### config.mk
export PLATFORM = ihp-sg13g2
export DESIGN_NAME = bawsss_mem_arbiter
export DESIGN_NICKNAME = d
export VERILOG_FILES = /design/src/rtl/bawsss_mem_pkg.sv /design/src/rtl/bawsss_lat_counter.sv /design/src/rtl/bawsss_mem_arbiter.sv
export SDC_FILE = /design/constraint.sdc
export NUM_CORES = 1
export LEC_CHECK = 0
export BUFFER_PORTS_ARGS = -buffer_cell sg13g2_buf_1
export CELL_PAD_IN_SITES_DETAIL_PLACEMENT = 1
export CELL_PAD_IN_SITES_GLOBAL_PLACEMENT = 1
export CORE_MARGIN = 17
export CORE_UTILIZATION = 36
export DETAILED_ROUTE_END_ITERATION = 7
export GPL_TIMING_DRIVEN = 0
export PLACE_DENSITY_LB_ADDON = 0.1
export SLEW_MARGIN = 10
export SYNTH_ARGS = -nofsm -noshare
export SYNTH_HDL_FRONTEND = slang
export SYNTH_HIERARCHICAL = 1
export SYNTH_SLANG_ARGS = --single-unit
### constraint.sdc
create_clock -name clk -period 1.4 [get_ports clk]
set_input_delay 0.07 -clock clk [delete_from_list [all_inputs] [get_ports clk]]
set_output_delay 0.07 -clock clk [all_outputs]
set_load 0.005 [all_outputs]
### src/rtl/bawsss_mem_pkg.sv
// Shared types and default timing parameters for the bawsss unified-memory arbiter.
package bawsss_mem_pkg;

    localparam int DEF_LATENCY      = 2;
    localparam int DEF_MAX_D_STREAK = 3;

    typedef enum logic [1:0] {IDLE, BUSY_I, BUSY_D} state_t;
    typedef enum logic {OWN_I, OWN_D} owner_t;

endpackage

### src/rtl/bawsss_lat_counter.sv
// Loadable down-counter that stops at zero; times out one memory access.
module bawsss_lat_counter #(
    parameter int WIDTH = 4
) (
    input  logic             clk,
    input  logic             rst,
    input  logic             load,
    input  logic [WIDTH-1:0] load_val,
    output logic [WIDTH-1:0] cnt,
    output logic             zero
);

    always_ff @(posedge clk or negedge rst) begin
        if (!rst) begin
            cnt <= '0;
        end else if (load) begin
            cnt <= load_val;
        end else if (cnt != '0) begin
            cnt <= cnt - WIDTH'(1);
        end
    end

    assign zero = (cnt == '0);

endmodule

### src/rtl/bawsss_mem_arbiter.sv
// Shares one fixed-latency single-port memory between the cpu fetch and data ports.
// Data wins contention until its streak limit is reached, then fetch gets one grant.
import bawsss_mem_pkg::*;

module bawsss_mem_arbiter #(
    parameter int DATA_WIDTH   = 16,
    parameter int ADDR_WIDTH   = 16,
    parameter int LATENCY      = DEF_LATENCY,
    parameter int MAX_D_STREAK = DEF_MAX_D_STREAK
) (
    input  logic                  clk,
    input  logic                  rst,
    input  logic                  i_req,
    input  logic [ADDR_WIDTH-1:0] i_addr,
    output logic                  i_ack,
    output logic [DATA_WIDTH-1:0] i_rdata,
    input  logic                  d_req,
    input  logic                  d_we,
    input  logic [ADDR_WIDTH-1:0] d_addr,
    input  logic [DATA_WIDTH-1:0] d_wdata,
    output logic                  d_ack,
    output logic [DATA_WIDTH-1:0] d_rdata,
    output logic                  m_en,
    output logic                  m_we,
    output logic [ADDR_WIDTH-1:0] m_addr,
    output logic [DATA_WIDTH-1:0] m_wdata,
    input  logic [DATA_WIDTH-1:0] m_rdata,
    output logic                  busy
);

    localparam logic [3:0] LOAD_VAL   = 4'(LATENCY - 1);
    localparam logic [3:0] STREAK_MAX = 4'(MAX_D_STREAK);

    state_t     state, state_nxt;
    owner_t     grant_own;
    logic       grant;
    logic [3:0] streak;
    logic [3:0] cnt;
    logic       cnt_zero;
    logic       we_q;

    bawsss_lat_counter #(.WIDTH(4)) u_lat (
        .clk      (clk),
        .rst      (rst),
        .load     (grant),
        .load_val (LOAD_VAL),
        .cnt      (cnt),
        .zero     (cnt_zero)
    );

    // Grants only happen from IDLE, which gives the mandatory bubble between accesses.
    always_comb begin
        state_nxt = state;
        grant     = 1'b0;
        grant_own = OWN_D;
        case (state)
            IDLE: begin
                if (d_req && !(i_req && streak == STREAK_MAX)) begin
                    grant     = 1'b1;
                    grant_own = OWN_D;
                    state_nxt = BUSY_D;
                end else if (i_req) begin
                    grant     = 1'b1;
                    grant_own = OWN_I;
                    state_nxt = BUSY_I;
                end
            end
            BUSY_I, BUSY_D: begin
                if (cnt_zero) begin
                    state_nxt = IDLE;
                end
            end
            default: state_nxt = IDLE;
        endcase
    end

    // The streak only grows while fetch is actually waiting.
    always_ff @(posedge clk or negedge rst) begin
        if (!rst) begin
            state   <= IDLE;
            streak  <= '0;
            m_addr  <= '0;
            m_wdata <= '0;
            we_q    <= 1'b0;
        end else begin
            state <= state_nxt;
            if (grant) begin
                if (grant_own == OWN_D) begin
                    m_addr  <= d_addr;
                    m_wdata <= d_wdata;
                    we_q    <= d_we;
                    if (!i_req) begin
                        streak <= '0;
                    end else if (streak != STREAK_MAX) begin
                        streak <= streak + 4'd1;
                    end
                end else begin
                    m_addr  <= i_addr;
                    m_wdata <= '0;
                    we_q    <= 1'b0;
                    streak  <= '0;
                end
            end
        end
    end

    assign busy    = (state != IDLE);
    assign m_en    = busy;
    assign m_we    = busy && we_q;
    assign i_ack   = (state == BUSY_I) && cnt_zero;
    assign d_ack   = (state == BUSY_D) && cnt_zero;
    assign i_rdata = i_ack ? m_rdata : '0;
    assign d_rdata = (d_ack && !we_q) ? m_rdata : '0;

endmodule

==> key figures, run 1 <==
Place
  – PortBufs: about 140
  – Routability cong.: 0.521
  – DPL Wire Length: 12.1 mm
  – Pre-CTS setup slack: -367 ps

Clock tree
  – Sink Count: 43
  – Skew-Pair Late Insertion Delay: approximately 230 ps
  – CTS max path bufs: 2
  – Worst-path clk slew: ~50 ps
  – TritonCTS Buffers: 9
  – Root Buffer: buf_4
  – H-tree levels: 3
  – TritonCTS clock tree: done

Layout
  – Fillers: between 900 and 1000
  – Diode count: 0
  – Share of post-route cells with drive strength above 1: 11.1%
  – Nets: 598
  – Core Util, Final: around half
  – Area grow syn2layout: 37.2%

Drt
  – Metal3 WL: ~5.9 mm
  – Routed Antenna Nets: 0
  – Initial DRC Count: 182
  – Total Wirelength: around 15 mm
  – Wire length on Metal2: approximately 9.3 mm
  – Pre-antenna DRT Iters: 7
  – WL/cell: about 29 µm
  – Metal4 WL post-DR: 212 µm
  – Routed vias: 3000
  – Residual DRC: 0
  – Avg Vias per Cell: ~5.6

Job
  – Max Cap Viol: 0

Timing
  – Final setup fails: 0
  – Rel. slew slack: 89.3%
  – Final Cycle Share: approximately 96%
  – Pins over their fanout limit: 0
  – Final worst setup slack: 57.9 ps
  – Worst-Margin Slew: 267 ps
  – Final hold vios: 0
  – Fin. max-slew vios: 0
  – Final Skew: 5.57 ps
  – Tmin final: 1340 ps
  – RSZ-0062 raised after global routing: true
  – Max Freq: between 0.7 and 0.8 GHz

Setup path
  – Delay-heaviest family, CP: simple AND/OR/NAND/NOR gates
  – Kind of critical path: reg -> out
  – Setup crit start kind: flop
  – Max incr delay on CP: 200 ps
  – Crit path max fanout: 8
  – CP max stage cell: dfrbpq_2
  – Critical Path Sink Type: output port
  – CP Data Required Time: 1330 ps
  – CP arrival: around 1300 ps
  – CP most frequent cell: nor2b_2
  – WP buf/inv: 3
  – Cells along the critical path: nor3_2, nor2b_2, and3_1, nor2b_2, buf_8, buf_16, and2_1, buf_2

Yosys
  – Sequential element share of the synthesized area: 43.0%
  – Yosys cell types: 27
  – Synth Warn #: 4
  – Flops & latches, synth: 43
  – Syn_area_per_cell: 15.0 µm²
  – Ys flop type: dfrbpq_1
  – Count leader, synth: nand3_1
  – Yosys top cell by area: dfrbpq_1
  – Mapped Cells: 327
  – Synth top area share: 43.0%
  – Synth area leaders: dfrbpq_1 (43%), nand3_1 (12%), a21o_1 (9.6%)
  – Post-synth top cells: nand3_1 (67), dfrbpq_1 (43), a21o_1 (37), o21ai_1 (37), and2_1 (35)
  – Syn Std Cell Area: a little under 0.005 mm²

Floorplan
  – Die H: 151 µm
  – Starting Density: a little under two fifths
  – Die ar.: 0.0227 mm²
  – # rows: 30
  – N_taps: 0
  – Die X: 151 µm
  – Core Area: 0.0132 mm²
  – I/O Pins: 138

GRT
  – Gr usage total: 8.95%
  – First-pass GRT wire length: around 22 mm
  – Vias in the first global route: 3122
  – Initial antenna violation count: 0
  – Largest net degree at the start of global routing: 9
  – GR Overflow Total: 0

Pwr
  – LEAKAGE: roughly 380 nW
  – Power Density: 846 mW/mm²
  – Largest vdd supply drop: between 15 and 20 mV

Status
  – Run status: completed

Hold path
  – Min-Delay Path Class: in -> reg
==> where the power goes <==
part / total [W] / internal (W) / switching [W]
clock: 0.000546 / 0.000247 / 0.000298
sequential: 0.00275 / 0.00249 / 0.000261
combinational: 0.00239 / 0.00119 / 0.00119
total: 0.00568 / 0.00393 / 0.00175
==> area by class of cell <==
cell class / instances / area (µm²) / share of cell area (%)
flip-flops and latches: 43 / 2120 / 31.5
inverters: 5 / 41.7 / 0.621
repair buffers: 189 / 1600 / 23.8
plain buffers: 25 / 321 / 4.78
tie cells: 4 / 29.0 / 0.432
clock inverters: 5 / 27.2 / 0.405
multi-input cells: 252 / 2450 / 36.5
clock buffers: 9 / 131 / 1.94
==> logic make-up after synthesis <==
logic type,Yosys count,share of synthesized area (%)
AO/OA/AOI/OAI,82,18.2
buffers and inverters,30,6.96
flip-flops,43,43.0
multiplexers,2,0.741
other,2,0.296
AND/OR/NAND/NOR,168,30.8
==> repair_timing <==
action	in CTS	in global routing
hold buffers	0	11
endpoints found under the setup margin	67	33
setup buffers	7	3
resized for setup	22	18
pin swaps	2	3
hold endpoints to repair	0	11
==> stage by stage <==
| step | power [W] | cells | instance area, µm² | hold slack, ps | TNS, ps |
|---|---|---|---|---|---|
| finish | 0.00568 | 532 | 6720 | 19.6 | 0 |
| global route | 0.00606 | 532 | 6720 | -3.03 | -896 |
| CTS | 0.00561 | 518 | 6430 | 5.29 | 0 |
| detailed placement | 0.00488 | 497 | 6130 | 256 | -6740 |
| global placement | 0.00471 | 465 | 5900 | 252 | -3150 |
| floorplan | 0.00400 | 329 | 4910 | 167 | 0 |
==> per-layer routing <==
metal,track usage (%),share of wire (%),vias to the layer above
Metal2,24.3,60,1385
Metal1,-,-,1568
Metal5,0,0,-
Metal4,0,1.4,2
Metal3,12.8,38,45
==> flip-flops by register name, indices dropped and copies added, names as in the netlist <==
register,flops
state,2
streak,4
u_lat/cnt,4
m_addr,16
m_wdata,16
we_q,1
==> final timing paths <==
check / from / to / slack (ps) / cells after the start
worst max-delay path: u_lat/cnt[2] / d_rdata[5] / 60 / 8
min in group asynchronous: rst / m_wdata[1] / 250 / 2
worst min register to register: state[0] / state[0] / 320 / 2
max in group asynchronous: rst / m_wdata[10] / 720 / 3
worst min-delay path: i_addr[10] / m_addr[10] / 20 / 2
worst max register to register: streak[0] / m_addr[13] / 90 / 6
==> layout by cell type, fill, tap and decap left out <==
master	count
a22oi_1	2
buf_4	12
nor2_2	3
buf_16	1
a21o_1	37
inv_2	1
o21ai_1	37
dfrbpq_1	38
inv_1	8
mux2_1	2
a21oi_1	4
buf_1	171
nand2b_1	21
nand2_1	26
tiehi	1
nand2b_2	1
nand3_1	67
a21oi_2	2
nor3_1	3
dlygate4sd3_1	11
tielo	3
nor3_2	2
nor2_1	2
buf_8	11
inv_8	1
nor2b_2	3
nand3b_1	2
and2_1	35
buf_2	17
and3_1	2
nor2b_1	1
dfrbpq_2	5
No activity file was read; power rests on OpenSTA's default activity.
==> inputs of run 2 (changes only) <==
--- a/config.mk
+++ b/config.mk
@@ -5,12 +5,12 @@
 export SDC_FILE = /design/constraint.sdc
 export NUM_CORES = 1
 export LEC_CHECK = 0
-export BUFFER_PORTS_ARGS = -buffer_cell sg13g2_buf_1
 export CELL_PAD_IN_SITES_DETAIL_PLACEMENT = 1
 export CELL_PAD_IN_SITES_GLOBAL_PLACEMENT = 1
 export CORE_MARGIN = 17
-export CORE_UTILIZATION = 36
+export CORE_UTILIZATION = 47
 export DETAILED_ROUTE_END_ITERATION = 7
+export DONT_BUFFER_PORTS = 1
 export GPL_TIMING_DRIVEN = 0
 export PLACE_DENSITY_LB_ADDON = 0.1
 export SLEW_MARGIN = 10
==> run 2 against run 1 <==
Against the previous run:
- the flow now finishes with violations (max-fanout violations)
- global-route usage rose by 0.99 points
- first-iteration DRC count fell by 4.4%
- via count fell by 13%
- clock skew fell by 2.4 ps
- critical path type unchanged
- largest cell class unchanged
- largest power group unchanged
==> key figures, run 2 (same netlist as run 1, synthesis figures left out) <==
Setup path
  – Setup crit start kind: flop
  – WP buf/inv: 2
  – CP Data Required Time: 1330 ps
  – Cells along the critical path: nor3_2, nor2b_2, and3_2, nor2b_2, buf_8, buf_8, and2_2
  – CP Depth: 7
  – Reg2Reg Depth: 6
  – Delay-heaviest family, CP: simple AND/OR/NAND/NOR gates
  – Crit path max fanout: 8
  – Max incr delay on CP: 200 ps
  – Critical Path Sink Type: output port
  – CP max stage cell: dfrbpq_2
  – CP arrival: about 1300 ps
  – Kind of critical path: reg -> out

Timing
  – Final setup fails: 0
  – Tmin final: roughly 1400 ps
  – Rel. slew slack: between 90% and 100%
  – Final worst setup slack: 40.7 ps
  – Max Freq: around 0.74 GHz
  – Worst-Margin Slew: 198 ps
  – Final Cycle Share: 97.1%
  – RSZ-0062 raised after global routing: true
  – Fin. max-slew vios: 0
  – Pins over their fanout limit: 1
  – Final hold vios: 0
  – Setup tns final: 0 ps
  – Final Skew: between 3 and 4 ps
  – Final hold slack: around 25 ps

GRT
  – Largest net degree at the start of global routing: between 40 and 50
  – GR Overflow Total: 0
  – Initial antenna violation count: 0
  – First-pass GRT wire length: 20.3 mm
  – Gr usage total: 9.93%
  – Vias in the first global route: ~2800

Pwr
  – Net Sw Frac: 30.7%
  – Clk pwr share: 10.2%
  – Largest vdd supply drop: 9.64 mV
  – Combinational share of power: between 30% and 40%
  – Net Sw Power: ~0.0017 W
  – Register share of total power: 52.6%
  – LEAKAGE: 253 nW
  – Tot Pwr: around 0.0054 W
  – Internal power: 0.00373 W
  – Power Density: approximately 890 mW/mm²

Drt
  – Routed vias: 2596
  – Routed Antenna Nets: 0
  – Initial DRC Count: 174
  – Pre-antenna DRT Iters: 4
  – Residual DRC: 0
  – WL/cell: 33.0 µm
  – Avg Vias per Cell: around 6.3
  – Total Wirelength: 13.6 mm

Status
  – Failing checks: max-fanout violations
  – Run status: finished, violations left

Clock tree
  – TritonCTS Buffers: 9
  – H-tree levels: 3
  – Skew-Pair Late Insertion Delay: 240 ps
  – Root Buffer: buf_4
  – TritonCTS clock tree: done
  – CTS max path bufs: 2
  – Worst-path clk slew: 50 ps
  – Sink Count: 43

Floorplan
  – # rows: 26
  – N_taps: 0
  – Die ar.: 0.0185 mm²
  – Starting Density: 49.0%
  – Core Area: 0.0100 mm²
  – Die X: 136 µm
  – Die H: 136 µm
  – I/O Pins: 138

Place
  – DPL Wire Length: 9.85 mm
  – Routability cong.: 0.538
  – Pre-CTS setup slack: -349 ps
  – PortBufs: 0

Layout
  – Biggest regs: m_addr: 16 flops, m_wdata: 16 flops
  – Nets: 479
  – Commonest non-fill, non-tap cell in the layout: nand3_1
  – Core Util, Final: 60.3%
  – Diode count: 0
  – Share of post-route cells with drive strength above 1: 12.8%
  – Area grow syn2layout: 23.2%
  – Most frequent cells in the layout: nand3_1 (67), buf_1 (38), dfrbpq_1 (38)

Hold path
  – Cell count of the worst hold path: 3
  – Min-Delay Path Class: in -> reg

Job
  – Max Cap Viol: 0
run 2: worst reg2reg max path: stages (launching register included):
cell      delay, ps
dfrbpq_1        240
and2_1          160
nand2_1         120
a21oi_2         200
buf_8           130
buf_1           170
a21o_1          150
run 2: worst paths after layout:
check	from	to	slack (ps)
max	u_lat/cnt[2]	d_rdata[7]	40
min	d_addr[10]	m_addr[10]	20
max reg2reg	streak[0]	m_addr[8]	120
min reg2reg	state[0]	state[0]	320
max in group asynchronous	rst	m_wdata[14]	1310
min in group asynchronous	rst	u_lat/cnt[2]	50
run 2: metrics by stage:
stage,instances,instance area [µm²]
after floorplan,329,4910
after global placement,329,4910
after detailed placement,352,5080
after CTS,403,5860
after global routing,413,6030
final,413,6030
run 2: power by group through the flow:
stage               clock, W  sequential, W  combinational [W]
finish              0.000548        0.00283            0.00200
global route        0.000604        0.00289            0.00221
CTS                 0.000553        0.00284            0.00185
detailed placement         0        0.00286            0.00167
global placement           0        0.00285            0.00154
floorplan                  0        0.00272            0.00128
run 2: repair_timing:
action | CTS | global route
resized for setup | 15 | 13
pin swaps | 1 | 11
endpoints found under the setup margin | 59 | 34
setup buffers | 5 | 7
hold endpoints to repair | 75 | 44
hold buffers | 32 | 2
run 2: layout make-up:
cell class | instances | area, µm²
fillers | 654 | 3970
multi-input cells | 252 | 2450
flip-flops and latches | 43 | 2120
repair buffers | 70 | 920
plain buffers | 25 | 316
clock buffers | 9 | 131
inverters | 5 | 41.7
tie cells | 4 | 29.0
clock inverters | 5 | 27.2
run 2: per-layer routing:
layer	up-vias	track usage, %	wire (µm)	part of all wire [%]
Metal4	0	0.0255	235	1.7
Metal5	-	0	0	0
Metal1	1328	-	-	-
Metal2	1207	27.8	8260	61
Metal3	61	13.6	5140	38
==> inputs of run 3 (changes only) <==
--- a/config.mk
+++ b/config.mk
@@ -11,7 +11,6 @@
 export CORE_UTILIZATION = 47
 export DETAILED_ROUTE_END_ITERATION = 7
 export DONT_BUFFER_PORTS = 1
-export GPL_TIMING_DRIVEN = 0
 export PLACE_DENSITY_LB_ADDON = 0.1
 export SLEW_MARGIN = 10
 export SYNTH_ARGS = -nofsm -noshare
==> run 3 against run 2 <==
Against the previous run:
- the run ends with negative hold slack, max-fanout violations unresolved
- largest cell class unchanged
- largest power group unchanged
- maximum frequency is 3.9% higher
- first-iteration DRC count is 21% lower
- sequential power hardly changed
- critical path depth is 1 lower
- core utilization is 2.4 points lower
- sequential share of layout area is 1.4 points higher
- critical path type unchanged
- final cell count is 5.3% lower
==> key figures, run 3 (same netlist as run 1, synthesis figures left out) <==
Timing
  – Final hold vios: 2
  – Pins over their fanout limit: 2
  – Final Skew: around 4.3 ps
  – Fin. max-slew vios: 0
  – Max Freq: 0.764 GHz
  – Final hold slack: -12.7 ps
  – RSZ-0062 raised after global routing: true
  – Setup tns final: 0 ps
  – Final setup fails: 0
  – Final Cycle Share: ~93%
  – Worst-Margin Slew: 228 ps
  – Tmin final: 1310 ps
  – Rel. slew slack: roughly nine tenths

Setup path
  – CP max stage cell: dfrbpq_2
  – Setup crit start kind: flop
  – CP most frequent cell: nor2b_2
  – Max incr delay on CP: 200 ps
  – CP arrival: ~1200 ps
  – Crit path max fanout: 8
  – Critical Path Sink Type: output port
  – Cells along the critical path: nor3_2, nor2b_2, and3_2, nor2b_2, buf_8, and2_1
  – Kind of critical path: reg -> out
  – CP Data Required Time: about 1300 ps

Drt
  – Pre-antenna DRT Iters: 4
  – Routed vias: 2548
  – Avg Vias per Cell: approximately 6.5
  – Wire length on Metal2: 7.97 mm
  – Residual DRC: 0
  – WL/cell: 34.3 µm
  – Total Wirelength: about 13 mm
  – Routed Antenna Nets: 0
  – Metal4 WL post-DR: 168 µm
  – Highest metal used: Metal4
  – Metal3 WL: about 5.3 mm
  – Initial DRC Count: 138

Clock tree
  – TritonCTS clock tree: done
  – CTS max path bufs: 2
  – Root Buffer: buf_4
  – H-tree levels: 3
  – TritonCTS Buffers: 9
  – Skew-Pair Late Insertion Delay: 230 ps
  – Sink Count: between 40 and 50
  – Worst-path clk slew: roughly 50 ps

Pwr
  – Tot Pwr: 0.00510 W
  – Power Density: 881 mW/mm²
  – LEAKAGE: between 200 and 300 nW
  – Largest vdd supply drop: 6.00 mV

Layout
  – Commonest non-fill, non-tap cell in the layout: nand3_1
  – Sequential cell area: 0.00211 mm²
  – Share of post-route cells with drive strength above 1: approximately 8%
  – Diode count: 0
  – Fillers: about 670
  – Footprint of the multi-input gates: 0.00245 mm²
  – Biggest regs: m_addr: 16 flops, m_wdata: 16 flops
  – Nets: approximately 460
  – Core Util, Final: between 50% and 60%
  – Most frequent cells in the layout: nand3_1 (67), dlygate4sd3_1 (42), dfrbpq_1 (40)
  – Area grow syn2layout: 18.2%

GRT
  – GR Overflow Total: 0
  – Largest net degree at the start of global routing: 65
  – Initial antenna violation count: 0
  – Gr usage total: 9.59%
  – Vias in the first global route: 2650
  – First-pass GRT wire length: about 20 mm

Status
  – Run status: finished, violations left
  – Failing checks: negative hold slack, max-fanout violations

Hold path
  – Min-Delay Path Class: in -> reg

Floorplan
  – I/O Pins: 138
  – Core Area: around 0.010 mm²
  – # rows: 26
  – Starting Density: 49.0%
  – N_taps: 0
  – Die ar.: 0.0185 mm²
  – Die X: 136 µm
  – Die H: 136 µm

Place
  – DPL Wire Length: 8.88 mm
  – PortBufs: 0
  – Routability cong.: 0.542

Job
  – Max Cap Viol: 0
==> run 3: cell type report <==
| class | instances | share of cell area [%] |
|---|---|---|
| Tie cell | 4 | 0.501 |
| Timing Repair Buffer | 73 | 17.4 |
| Multi-Input combinational cell | 252 | 42.3 |
| Sequential cell | 43 | 36.5 |
| Clock inverter | 5 | 0.470 |
| Inverter | 5 | 0.689 |
| Clock buffer | 9 | 2.26 |
==> run 3: worst max-delay path, delay by kind of cell (launching register included) <==
family / cells / cell delay (ps)
AND/OR/NAND/NOR: 5 / 680
buffers and inverters: 1 / 120
flip-flops: 1 / 200
==> run 3: repair_timing <==
item,in CTS,in global routing
setup buffers,0,5
resized for setup,4,9
pin swaps,0,7
hold buffers,38,5
cloned,0,0
endpoints found under the setup margin,17,33
endpoints found under the hold margin,76,53
==> run 3: path summary, 6_finish.rpt <==
| kind | start | endpoint | slack [ps] | depth (start not counted) |
|---|---|---|---|---|
| max in group asynchronous | rst | m_wdata[3] | 1300 | 1 |
| worst max register to register | state[1] | m_wdata[0] | 130 | 7 |
| worst min-delay path | d_req | m_wdata[12] | -10 | 2 |
| worst max-delay path | u_lat/cnt[2] | d_rdata[6] | 90 | 6 |
| worst min register to register | state[0] | state[0] | 330 | 2 |
| min in group asynchronous | rst | u_lat/cnt[2] | 50 | 1 |
==> run 3: per-layer routing <==
layer	vias to the layer above	global-route usage (%)
Metal1	1288	-
Metal2	1225	25.8
Metal3	35	13.9
Metal4	0	0.0509
Metal5	-	0
==> run 3: power breakdown <==
group          total, W  internal [W]  switching (W)
sequential      0.00284       0.00249       0.000358
combinational   0.00172      0.000798       0.000919
clock          0.000542      0.000247       0.000295
==> run 3: metrics by stage <==
step / std cells / instance area, µm² / setup slack [ps] / hold slack, ps
after floorplan: 329 / 4910 / 372 / 167
after global placement: 328 / 4790 / 241 / 195
after detailed placement: 328 / 4790 / 188 / 193
after CTS: 380 / 5580 / 45.7 / -54.6
after global routing: 391 / 5790 / -11.6 / 4.28
final: 391 / 5790 / 91.2 / -12.7
